===== src/rtl/comp_sequencer.sv =====
// rtl/comp_sequencer.sv - per-period sample / compensate / duty-update sequencer for a digital PWM loop
module comp_sequencer #(
    parameter int PERIOD      = 512,
    parameter int SAMPLE_PT   = 400,
    parameter int ADC_TIMEOUT = 64,
    parameter int DUTY_MAX    = 486
) (
    input  logic       clk,
    input  logic       reset,
    input  logic       enable,
    input  logic [7:0] vref,
    output logic       adc_start,
    input  logic       adc_done,
    input  logic [7:0] adc_data,
    output logic [3:0] e_n_out,
    output logic       comp_step,
    input  logic [8:0] d_n_in,
    output logic [8:0] duty,
    output logic [8:0] cnt,
    output logic       period_start,
    output logic       adc_fault
);

    localparam int              TW         = $clog2(ADC_TIMEOUT + 1);
    localparam logic [8:0]      CNT_LAST   = 9'(PERIOD - 1);
    localparam logic [8:0]      CNT_SAMPLE = 9'(SAMPLE_PT);
    localparam logic [8:0]      DUTY_LIM   = 9'(DUTY_MAX);
    localparam logic [TW-1:0]   CONV_LAST  = TW'(ADC_TIMEOUT - 1);

    typedef enum logic [2:0] {
        IDLE,
        WAIT_SAMPLE,
        CONVERT,
        STEP,
        SETTLE,
        WAIT_PERIOD
    } state_t;

    state_t state, state_nxt;

    // conv_cnt counts cycles since adc_start, so the adc_start cycle itself is cycle 0
    logic [TW-1:0]    conv_cnt;
    logic             settle_cnt;
    logic [8:0]       duty_pend;
    logic [8:0]       duty_clamped;
    logic signed [8:0] err;
    logic [3:0]       err_sat;

    logic cnt_wrap;
    logic conv_accept;
    logic conv_expire;
    logic settle_done;

    assign cnt_wrap     = (cnt == CNT_LAST);
    assign adc_start    = (state == WAIT_SAMPLE) && (cnt == CNT_SAMPLE);
    assign period_start = (state != IDLE) && (cnt == 9'd0);

    // a done pulse on the last timeout cycle still counts as a good conversion
    assign conv_accept  = (state == CONVERT) && adc_done;
    assign conv_expire  = (state == CONVERT) && !adc_done && (conv_cnt == CONV_LAST);
    assign settle_done  = (state == SETTLE) && settle_cnt;

    assign err          = $signed({1'b0, vref}) - $signed({1'b0, adc_data});
    assign duty_clamped = (d_n_in > DUTY_LIM) ? DUTY_LIM : d_n_in;

    // saturate the raw error into the compensator's -4..+4 input range
    always_comb begin
        if (err > 9'sd4) begin
            err_sat = 4'b0100;
        end else if (err < -9'sd4) begin
            err_sat = 4'b1100;
        end else begin
            err_sat = err[3:0];
        end
    end

    // state register
    always_ff @(posedge clk or negedge reset) begin
        if (!reset) begin
            state <= IDLE;
        end else begin
            state <= state_nxt;
        end
    end

    // next-state logic; dropping enable always returns to IDLE
    always_comb begin
        state_nxt = state;
        if (!enable) begin
            state_nxt = IDLE;
        end else begin
            case (state)
                IDLE:        state_nxt = WAIT_SAMPLE;
                WAIT_SAMPLE: if (adc_start) state_nxt = CONVERT;
                CONVERT: begin
                    if (conv_accept) begin
                        state_nxt = STEP;
                    end else if (conv_expire) begin
                        state_nxt = WAIT_PERIOD;
                    end
                end
                STEP:        state_nxt = SETTLE;
                SETTLE:      if (settle_done) state_nxt = WAIT_PERIOD;
                WAIT_PERIOD: if (cnt_wrap) state_nxt = WAIT_SAMPLE;
                default:     state_nxt = IDLE;
            endcase
        end
    end

    // period counter, error/duty registers and the sticky fault flag
    always_ff @(posedge clk or negedge reset) begin
        if (!reset) begin
            cnt        <= 9'd0;
            duty       <= 9'd0;
            duty_pend  <= 9'd0;
            e_n_out    <= 4'd0;
            comp_step  <= 1'b0;
            conv_cnt   <= '0;
            settle_cnt <= 1'b0;
            adc_fault  <= 1'b0;
        end else if (!enable || state == IDLE) begin
            cnt        <= 9'd0;
            duty       <= 9'd0;
            duty_pend  <= 9'd0;
            e_n_out    <= 4'd0;
            comp_step  <= 1'b0;
            conv_cnt   <= '0;
            settle_cnt <= 1'b0;
        end else begin
            cnt        <= cnt_wrap ? 9'd0 : cnt + 9'd1;
            comp_step  <= conv_accept;
            settle_cnt <= (state == SETTLE) ? ~settle_cnt : 1'b0;

            if (adc_start) begin
                conv_cnt <= TW'(1);
            end else if (state == CONVERT) begin
                conv_cnt <= conv_cnt + TW'(1);
            end

            if (conv_accept) begin
                e_n_out <= err_sat;
            end else if (conv_expire) begin
                e_n_out   <= 4'd0;
                adc_fault <= 1'b1;
            end

            if (settle_done) begin
                duty_pend <= duty_clamped;
            end

            if (state == WAIT_PERIOD && cnt_wrap) begin
                duty <= duty_pend;
            end
        end
    end

endmodule


===== config.mk =====
export PLATFORM = asap7
export DESIGN_NAME = comp_sequencer
export DESIGN_NICKNAME = d
export VERILOG_FILES = /design/src/rtl/comp_sequencer.sv
export SDC_FILE = /design/constraint.sdc
export NUM_CORES = 1
export LEC_CHECK = 0
export CAP_MARGIN = 20
export CORE_MARGIN = 1
export CORE_UTILIZATION = 55
export CORNER = TC
export CTS_BUF_LIST = BUFx4_ASAP7_75t_R
export DETAILED_ROUTE_END_ITERATION = 8
export DONT_BUFFER_PORTS = 1
export PLACE_DENSITY = 0.82
export SYNTH_ARGS = -nofsm -noshare
export SYNTH_HDL_FRONTEND = slang
export SYNTH_SLANG_ARGS = --single-unit

===== constraint.sdc =====
# times in ps, capacitances in fF
create_clock -name clk -period 1050 [get_ports clk]
set_input_delay 210 -clock clk [delete_from_list [all_inputs] [get_ports clk]]
set_output_delay 210 -clock clk [all_outputs]
set_load 1 [all_outputs]

==> summary.txt, run 1 <==
Placement
  • Dpl hpwl: 551 um
  • GP Congestion: 0.528
  • Setup WS pre-CTS: 558 ps
  • Port bufs: 0

Synthesis
  • Post-synth top area share: 39.8%
  • Synth top area cells: DFFASRHQNx1, NAND2x1, INVx1
  • Complex-gate fraction of the synthesized area: 22.8%
  • Dominant cell type by area after synthesis: DFFASRHQNx1
  • Synth cell count leaders: INVx1, DFFASRHQNx1, NAND2x1
  • Post-synthesis adder-cell area fraction: 1.11%
  • Top-count cell post-synth: INVx1
  • Simple-gate share of the synthesized area: 22.0%
  • Cell area after synthesis: 41.9 um2
  • Sequential fraction of the synthesis area: 39.8%
  • Synth Register Bits: 44
  • Synth Instances: 300
  • Top_reg_cell synth: DFFASRHQNx1
  • Largest family of logic cells by synthesized area: compound AO/OA/AOI/OAI gates
  • XOR/XNOR Fraction of Synth Area: 6.51%
  • Ys Warns: 1
  • Synth cell types: 36
  • Post-Syn Area per Cell: 0.140 um2
  • Asr flop ratio synth: 100%

Die
  • Initial Util: 55.8%
  • # rows: 32
  • Die Ht: 10.7 um
  • Die width: 10.7 um
  • Number of I/O pins: 55
  • Die ar.: 115 um2
  • Core Area: 75.1 um2

Worst setup path
  • Critical path's slowest cell: DFFASRHQNx1
  • CP startpoint kind: flop
  • Crit. Startpoint: state[0]
  • R2R Path Start: cnt[1]
  • Worst EP arrival: 260 ps
  • Crit-path max FO: 7
  • Crit path largest cell delay: 86 ps
  • Critical path class: reg2out
  • Critical-path cell list: INVx1, AND5x1, AND2x2
  • CP Buf/Inv Count: 1
  • Worst setup EP type: primary output
  • Worst EP required: 840 ps
  • Largest delay share family, worst path: flip-flops

STA
  • Setup TNS: 0 ps
  • Crit share post-route: 44.7%
  • Final worst slack: 580 ps
  • Min Clock Period, post-route: 470 ps
  • Final hold vios: 0
  • Worst-Margin Slew: 151 ps
  • RSZ-0062 raised after global routing: no
  • Final setup violation count: 0
  • Worst Skew: 4.02 ps
  • Max_slew headroom: 52.8%
  • Max Slew Vio Count: 0
  • Fmax: 2130 MHz

CTS
  • CTS tree: built
  • Later-pin clock latency in the skew report: 56 ps
  • Hold Buf Count CTS: 0
  • Clock sinks: 44
  • CTS Buf Count: 5
  • Clock Path Buffers: 2
  • Clock root buffer: BUFx4
  • PostCTS Resize Cnt: 0
  • Htree depth: 2
  • CTS clock-pin slew for the worst setup and hold paths: 25 ps
  • Setup bufs post-CTS: 0

Detailed routing
  • First DRT Iteration DRCs: 78
  • M4 wire length: 86 um
  • DR WL/cell: 1.71 um
  • Pre-antenna DRT Iters: 6
  • Vias per inst: 6.86
  • WL M2: 224 um
  • Detailed-route via count: 2791
  • Routed wl M3: 353 um
  • Final WL: 697 um
  • DRC: 0
  • Antenna-violating nets left: 0

GRT
  • Largest net degree at the start of global routing: 45
  • Grt ovf: 0
  • First-pass GRT wire length: 1.15 mm
  • Vias in the first global route: 2640
  • Global router's overall resource usage: 7.67%

Hold path
  • Hold path start: adc_fault
  • Worst hold path type: reg2reg

Power
  • Pwr per Cell Area: 2190 mW/mm2
  • Clock share of power: 26.4%
  • Sw frac: 41.4%
  • Logic pwr share: 38.9%
  • Worst vdd ir: 0.662 mV
  • Power, Total: 0.0000997 W
  • Int Pwr: 0.0000584 W
  • Static leakage: 28.5 nW
  • Sw power: 0.0000412 W
  • Flop pwr share: 34.7%

Flow run
  • MaxCap Viol Count: 0

Final layout
  • Filler cell count in the final layout: 410
  • Register area: 16.7 um2
  • Area delta synth->final: 8.70%
  • Share of cells above drive strength 1: 23.0%
  • Area of the multi-input gates: 22.0 um2
  • Final net count: 372
  • Ant diodes: 0

Outcome
  • Outcome: complete, no violations
## cell usage in the layout (no fill, tap or decap), drive strengths merged, types with 5 or more instances in the layout
cell type and instances:
XOR2 5, OA21 10, OR2 6, AND3 20, OR3 11, XNOR2 12
BUF 6, TIEHI 44, AND2 9, NOR2 10, OA211 15, AO31 5
AO21 12, AO22 6, NAND2 28, INV 56, DFFASRHQN 44
## metrics by stage
step	instances	utilization, %	area (um2)	hold WS, ps
after global placement	399	59.6	44.8	55.9
final	407	60.6	45.5	55.0
after CTS	407	60.6	45.5	55.3
after detailed placement	399	59.6	44.8	55.4
after floorplan	343	-	43.8	53.7
after global routing	407	60.6	45.5	57.7
## final timing paths
kind | endpoint | slack [ps] | depth (start not counted)
min in group asynchronous | duty[2] | 126 | 0
setup / recovery | adc_start | 580 | 3
hold reg to reg | adc_fault | 55 | 1
hold / removal | adc_fault | 55 | 1
max in group asynchronous | conv_cnt[5] | 907 | 0
setup reg to reg | duty[4] | 640 | 7
## sequential cells by signal, indices dropped and copies added (netlist names)
name        flops
cnt             9
conv_cnt        7
adc_fault       1
state           3
comp_step       1
duty            9
settle_cnt      1
duty_pend       9
e_n_out         4
## power by group through the flow
stage                     registers (W)   logic, W  clock network (W)
after global routing          0.0000348  0.0000406          0.0000281
after CTS                     0.0000346  0.0000387          0.0000268
after global placement        0.0000355  0.0000382                  0
after detailed placement      0.0000355  0.0000386                  0
after floorplan               0.0000340  0.0000375                  0
final                         0.0000346  0.0000388          0.0000263
## metal layers
layer	up-vias	share of wire [%]	GRT usage [%]
M1	1067	-	-
M2	1513	32	16.2
M3	179	51	16.0
M4	32	12	3.23
M5	0	4.4	2.20
M6	0	0	0
M7	-	0	0
## cell families after synthesis
logic type | Yosys count
XOR/XNOR | 17
buffers and inverters | 62
other | 1
flip-flops | 44
AO/OA/AOI/OAI | 73
AND/OR/NAND/NOR | 100
adder cells (fa/ha/maj) | 3
## cell type report
type / count / share of cell area (%)
Clock inverter: 2 / 0.288
Tap cell: 64 / 4.10
Tie cell: 44 / 4.23
Clock buffer: 6 / 1.34
Multi-Input combinational cell: 193 / 48.2
Sequential cell: 44 / 36.6
Inverter: 54 / 5.19
Power figures use the tool's default switching activity.
==> run 2, diff against run 1 <==
PLACE_DENSITY = 0.85   (was 0.82)
clock period = 410 ps   (was 1050 ps; I/O delays follow)
==> run 2 against run 1 <==
Effect of this change:
- clock-buffer cell count down 1
- sequential share of layout area down 0.12 points
- routed wire length increased by 1.1%
- hold slack lost 36 ps
- power grew to 2.6 times the previous value
- non-clock buffer count up 2
- sequential power grew to 2.6 times the previous value
- combinational power rose to 2.6 times the previous value
- worst setup slack lost 550 ps
- first-iteration DRC count rose by 78%
- critical endpoint is now duty[4]
- largest cell class unchanged
==> summary.txt, run 2 (same netlist as run 1, synthesis figures left out) <==
Outcome
  • Outcome: complete, no violations (unchanged)

Final layout
  • Fin util: 60.8% (was 60.6%)
  • Ant diodes: 0 (unchanged)
  • Area delta synth->final: 9.05% (was 8.70%)
  • Share of cells above drive strength 1: 23.5% (was 23.0%)
  • Final net count: 374 (was 372)
  • Most frequent cells in the layout: INVx1, DFFASRHQNx1, TIEHIx1 (unchanged)
  • Top flop regs: cnt (9), duty (9), duty_pend (9) (unchanged)
  • Commonest non-fill, non-tap cell in the layout: INVx1 (unchanged)

Die
  • Die Ht: 10.7 um (unchanged)
  • Die ar.: 115 um2 (unchanged)
  • Die width: 10.7 um (unchanged)
  • Initial Util: 55.8% (unchanged)
  • # rows: 32 (unchanged)
  • Core Area: 75.1 um2 (unchanged)
  • Number of I/O pins: 55 (unchanged)

GRT
  • Grt ovf: 0 (unchanged)
  • Global router's overall resource usage: 7.71% (was 7.67%)
  • Largest net degree at the start of global routing: 45 (unchanged)
  • First-pass GRT wire length: 1.14 mm (was 1.15 mm)
  • Vias in the first global route: 2635 (was 2640)

Detailed routing
  • Vias per inst: 6.71 (was 6.86)
  • First DRT Iteration DRCs: 139 (was 78)
  • Final WL: 705 um (was 697 um)
  • DRC: 0 (unchanged)
  • Antenna-violating nets left: 0 (unchanged)
  • Pre-antenna DRT Iters: 3 (was 6)
  • DR WL/cell: 1.72 um (was 1.71 um)
  • Detailed-route via count: 2744 (was 2791)

Worst setup path
  • CP startpoint kind: flop (unchanged)
  • Worst setup EP type: flop (was primary output)
  • Worst EP required: 451 ps (was 840 ps)
  • Critical path class: reg2reg (was reg2out)
  • Crit-path max FO: 18 (was 7)
  • Critical-path cell list: OR4x1, OR3x1, OR2x2, OR3x1, OR3x1, BUFx3, NAND2x1, OA211x2 (was INVx1, AND5x1, AND2x2)
  • Crit path largest cell delay: 78 ps (was 86 ps)
  • Worst EP arrival: 419 ps (was 260 ps)
  • Critical path's slowest cell: DFFASRHQNx1 (unchanged)
  • CP Buf/Inv Count: 1 (unchanged)
  • Largest delay share family, worst path: simple AND/OR/NAND/NOR gates (was flip-flops)
  • Worst path most repeated cell: OR3x1

STA
  • Fmax: 2650 MHz
  • Max Slew Vio Count: 0 (unchanged)
  • Min Clock Period, post-route: 378 ps
  • Worst-Margin Slew: 193 ps (was 151 ps)
  • Setup TNS: 0 ps (unchanged)
  • Worst Skew: 3.98 ps (was 4.02 ps)
  • Max_slew headroom: 39.6% (was 52.8%)
  • Final setup violation count: 0 (unchanged)
  • Crit share post-route: 92.1%
  • Final hold vios: 0 (unchanged)
  • RSZ-0062 raised after global routing: no (unchanged)

Power
  • Logic pwr share: 39.2% (was 38.9%)
  • Sw power: 0.000110 W (was 0.0000412 W)
  • Static leakage: 28.8 nW (was 28.5 nW)
  • Flop pwr share: 34.4% (was 34.7%)
  • Worst vdd ir: 1.53 mV (was 0.662 mV)
  • Clock share of power: 26.4% (about the same)
  • Sw frac: 42.9% (was 41.4%)
  • Int Pwr: 0.000147 W (was 0.0000584 W)
  • Pwr per Cell Area: 5630 mW/mm2 (was 2190 mW/mm2)

CTS
  • Later-pin clock latency in the skew report: 58 ps (was 56 ps)
  • Clock sinks: 44 (unchanged)
  • CTS clock-pin slew for the worst setup and hold paths: 27 ps (was 25 ps)
  • PostCTS Resize Cnt: 0 (unchanged)
  • Clock root buffer: BUFx4 (unchanged)
  • CTS tree: built (unchanged)
  • Setup bufs post-CTS: 0 (unchanged)
  • CTS Buf Count: 5 (unchanged)
  • Htree depth: 2 (unchanged)
  • Clock Path Buffers: 2 (unchanged)

Placement
  • GP Congestion: 0.528 (about the same)
  • Port bufs: 0 (unchanged)
  • Dpl hpwl: 566 um (was 551 um)

Hold path
  • Worst hold path type: in2reg (was reg2reg)

Flow run
  • MaxCap Viol Count: 0 (unchanged)
[run 2: path summary, 6_finish.rpt]
kind	cells past startpoint	end	slack, ps	start
worst max-delay path	8	duty[4]	32	cnt[1]
worst min-delay path	1	settle_cnt	19	enable
worst max register to register	8	duty[4]	32	cnt[1]
worst min register to register	1	adc_fault	55	adc_fault
max in group asynchronous	1	cnt[4]	311	reset
min in group asynchronous	1	duty[2]	54	reset
[run 2: what timing repair did]
action | in CTS | in global routing
hold buffers | 1 | 0
endpoints found under the setup margin | 0 | 0
hold endpoints to repair | 44 | 0
[run 2: metrics by stage]
| step | setup slack (ps) | total power [W] | instance area, um2 | hold slack [ps] | std cells |
|---|---|---|---|---|---|
| finish | 32.3 | 0.000257 | 45.7 | 19.4 | 409 |
| floorplan | 50.6 | 0.000183 | 43.8 | 53.7 | 343 |
| global route | 25.9 | 0.000267 | 45.7 | 18.4 | 409 |
| CTS | 35.0 | 0.000258 | 45.7 | 19.3 | 409 |
| detailed placement | 39.1 | 0.000189 | 44.9 | 56.4 | 400 |
| global placement | 47.4 | 0.000188 | 44.9 | 56.2 | 400 |
[run 2: final cells by class]
cell class	count	area [um2]
clock inverter	3	0.219
multi-input combinational	193	22.0
tie	44	1.92
fill	390	29.4
clock buffer	5	0.510
tap	64	1.87
sequential	44	16.7
inverter	54	2.36
timing repair buffer	2	0.160
[run 2: power groups by stage]
stage	registers [W]	clock network, W	logic, W
after detailed placement	0.0000910	0	0.0000981
after global routing	0.0000892	0.0000717	0.000106
after global placement	0.0000908	0	0.0000975
after CTS	0.0000885	0.0000684	0.000101
after floorplan	0.0000871	0	0.0000961
final	0.0000885	0.0000680	0.000101
[run 2: routing by layer]
layer	vias to the layer above	share of wire [%]	track usage, %	wire [um]
M1	1071	-	-	-
M2	1507	32	15.2	227
M3	134	52	16.7	369
M4	32	9.6	2.83	68
M5	0	5.5	3.02	39
M6	0	0	0	0
M7	-	0	0	0
==> run 3, diff against run 2 <==
REMOVE_ABC_BUFFERS = 1   (was unset)
==> run 3 against run 2 <==
Effect of this change:
- global-route usage up 0.21 points
- sequential cell count unchanged
- sequential power rose by 0.5%
- critical path depth unchanged
- non-clock buffer count did not move
- register-to-register slack improved by 2 ps
- combinational power hardly changed
- die area is the same
- fmax is 0.56% higher
- via count grew 3.4%
- hold slack better by 0.36 ps
- largest power group unchanged
==> summary.txt, run 3 (same netlist as run 1, synthesis figures left out) <==
CTS
  • PostCTS Resize Cnt: 0 (unchanged)
  • Htree depth: 2 (unchanged)
  • Clock root buffer: BUFx4 (unchanged)
  • CTS clock-pin slew for the worst setup and hold paths: 27 ps (about the same)
  • Clock Path Buffers: 2 (unchanged)
  • CTS Buf Count: 5 (unchanged)
  • Clock sinks: 44 (unchanged)
  • Later-pin clock latency in the skew report: 59 ps (was 58 ps)
  • CTS tree: built (unchanged)

STA
  • Worst Skew: 4.08 ps (was 3.98 ps)
  • Max_slew headroom: 41.0% (was 39.6%)
  • Final setup violation count: 0 (unchanged)
  • RSZ-0062 raised after global routing: no (unchanged)
  • Final worst slack: 34.4 ps (was 32.3 ps)
  • Min Clock Period, post-route: 376 ps (was 378 ps)
  • Setup TNS: 0 ps (unchanged)
  • Crit share post-route: 91.6% (was 92.1%)
  • Worst-Margin Slew: 189 ps (was 193 ps)
  • Fmax: 2660 MHz (was 2650 MHz)
  • Final hold vios: 0 (unchanged)
  • Max Slew Vio Count: 0 (unchanged)

Detailed routing
  • First DRT Iteration DRCs: 74 (was 139)
  • Pre-antenna DRT Iters: 4 (was 3)
  • DR WL/cell: 1.78 um (was 1.72 um)
  • Antenna-violating nets left: 0 (unchanged)
  • Vias per inst: 6.94 (was 6.71)
  • DRC: 0 (unchanged)
  • Detailed-route via count: 2838 (was 2744)
  • Final WL: 727 um (was 705 um)

Final layout
  • Ant diodes: 0 (unchanged)
  • Area delta synth->final: 9.19% (was 9.05%)
  • Fin util: 60.9% (was 60.8%)
  • Top flop regs: cnt (9), duty (9), duty_pend (9) (unchanged)
  • Final net count: 374 (unchanged)
  • Commonest non-fill, non-tap cell in the layout: INVx1 (unchanged)
  • Share of cells above drive strength 1: 23.5% (unchanged)
  • Most frequent cells in the layout: INVx1, DFFASRHQNx1, TIEHIx1 (unchanged)

Hold path
  • Worst hold path type: in2reg (unchanged)

GRT
  • First-pass GRT wire length: 1.18 mm (was 1.14 mm)
  • Vias in the first global route: 2667 (was 2635)
  • Largest net degree at the start of global routing: 45 (unchanged)
  • Global router's overall resource usage: 7.92% (was 7.71%)
  • Grt ovf: 0 (unchanged)

Power
  • Static leakage: 28.9 nW (was 28.8 nW)
  • Sw power: 0.000115 W (was 0.000110 W)
  • Worst vdd ir: 1.81 mV (was 1.53 mV)
  • Logic pwr share: 38.9% (was 39.2%)
  • Flop pwr share: 33.8% (was 34.4%)
  • Sw frac: 43.8% (was 42.9%)
  • Pwr per Cell Area: 5750 mW/mm2 (was 5630 mW/mm2)
  • Clock share of power: 27.3% (was 26.4%)
  • Int Pwr: 0.000148 W (was 0.000147 W)

Worst setup path
  • CP startpoint kind: flop (unchanged)
  • Critical path class: reg2reg (unchanged)
  • Worst setup EP type: flop (unchanged)
  • Crit-path max FO: 18 (unchanged)
  • Worst EP required: 452 ps (was 451 ps)
  • Worst EP arrival: 417 ps (was 419 ps)

Die
  • Number of I/O pins: 55 (unchanged)
  • Core Area: 75.1 um2 (unchanged)
  • Die ar.: 115 um2 (unchanged)
  • # rows: 32 (unchanged)
  • Die width: 10.7 um (unchanged)
  • Initial Util: 55.8% (unchanged)
  • Die Ht: 10.7 um (unchanged)

Flow run
  • MaxCap Viol Count: 0 (unchanged)

Placement
  • Setup WS pre-CTS: 40.5 ps (was 39.1 ps)
  • Dpl hpwl: 574 um (was 566 um)
  • GP Congestion: 0.527 (was 0.528)
  • Port bufs: 0 (unchanged)

Outcome
  • Outcome: complete, no violations (unchanged)
[run 3: changes by cell type in the layout (fill, tap and decap cells not counted)]
cell | previous run | this run
INVx3 | 3 | 1
INVx5 | 0 | 2
[run 3: metal layers]
metal | share of wire [%] | wire length [um] | global-route usage (%)
M7 | 0 | 0 | 0
M6 | 0 | 0 | 0
M5 | 5.1 | 37 | 2.76
M4 | 11 | 82 | 2.87
M3 | 52 | 376 | 17.6
M2 | 32 | 231 | 15.4
[run 3: area by class of cell]
| type | instances | area, um2 |
|---|---|---|
| tap | 64 | 1.87 |
| multi-input combinational | 193 | 22.0 |
| clock inverter | 3 | 0.277 |
| fill | 403 | 29.4 |
| timing repair buffer | 2 | 0.160 |
| tie | 44 | 1.92 |
| sequential | 44 | 16.7 |
| inverter | 54 | 2.36 |
| clock buffer | 5 | 0.510 |
[run 3: path summary, 6_finish.rpt]
check                          start    endpoint  slack (ps)  cells past startpoint
max                           cnt[0]     duty[4]          34                      8
min                           enable  settle_cnt          20                      1
max reg2reg                   cnt[0]     duty[4]          34                      8
min reg2reg                adc_fault   adc_fault          55                      1
max in group asynchronous      reset  e_n_out[0]         315                      1
min in group asynchronous      reset     duty[1]          55                      1
[run 3: repair_timing]
| action | in CTS | in global routing |
|---|---|---|
| setup buffers | 0 | 0 |
| endpoints found under the hold margin | 44 | 0 |
| hold buffers | 1 | 0 |
[run 3: power by group through the flow]
stage / combinational [W] / clock [W] / sequential [W]
2_1_floorplan: 0.0000891 / 0 / 0.0000897
3_3_place_gp: 0.0000983 / 0 / 0.0000908
3_5_place_dp: 0.0000992 / 0 / 0.0000911
4_1_cts: 0.000102 / 0.0000729 / 0.0000886
5_1_grt: 0.000107 / 0.0000762 / 0.0000892
6_report: 0.000102 / 0.0000719 / 0.0000889
[run 3: metrics by stage]
step / area (um2) / cells / hold WS [ps] / power [W]
finish: 45.8 / 409 / 19.8 / 0.000263
global route: 45.8 / 409 / 17.2 / 0.000272
CTS: 45.8 / 409 / 18.8 / 0.000263
detailed placement: 44.9 / 400 / 56.5 / 0.000190
global placement: 44.9 / 400 / 56.3 / 0.000189
floorplan: 42.9 / 335 / 53.7 / 0.000179
[run 3: worst max-delay path: stages, from the launching register on]
cell and delay, ps:
DFFASRHQNx1 78, OR4x1 56, OR3x1 43, OR2x2 32
OR3x1 35, OR3x1 31, BUFx3 36, NAND2x1 18
OA211x2 28
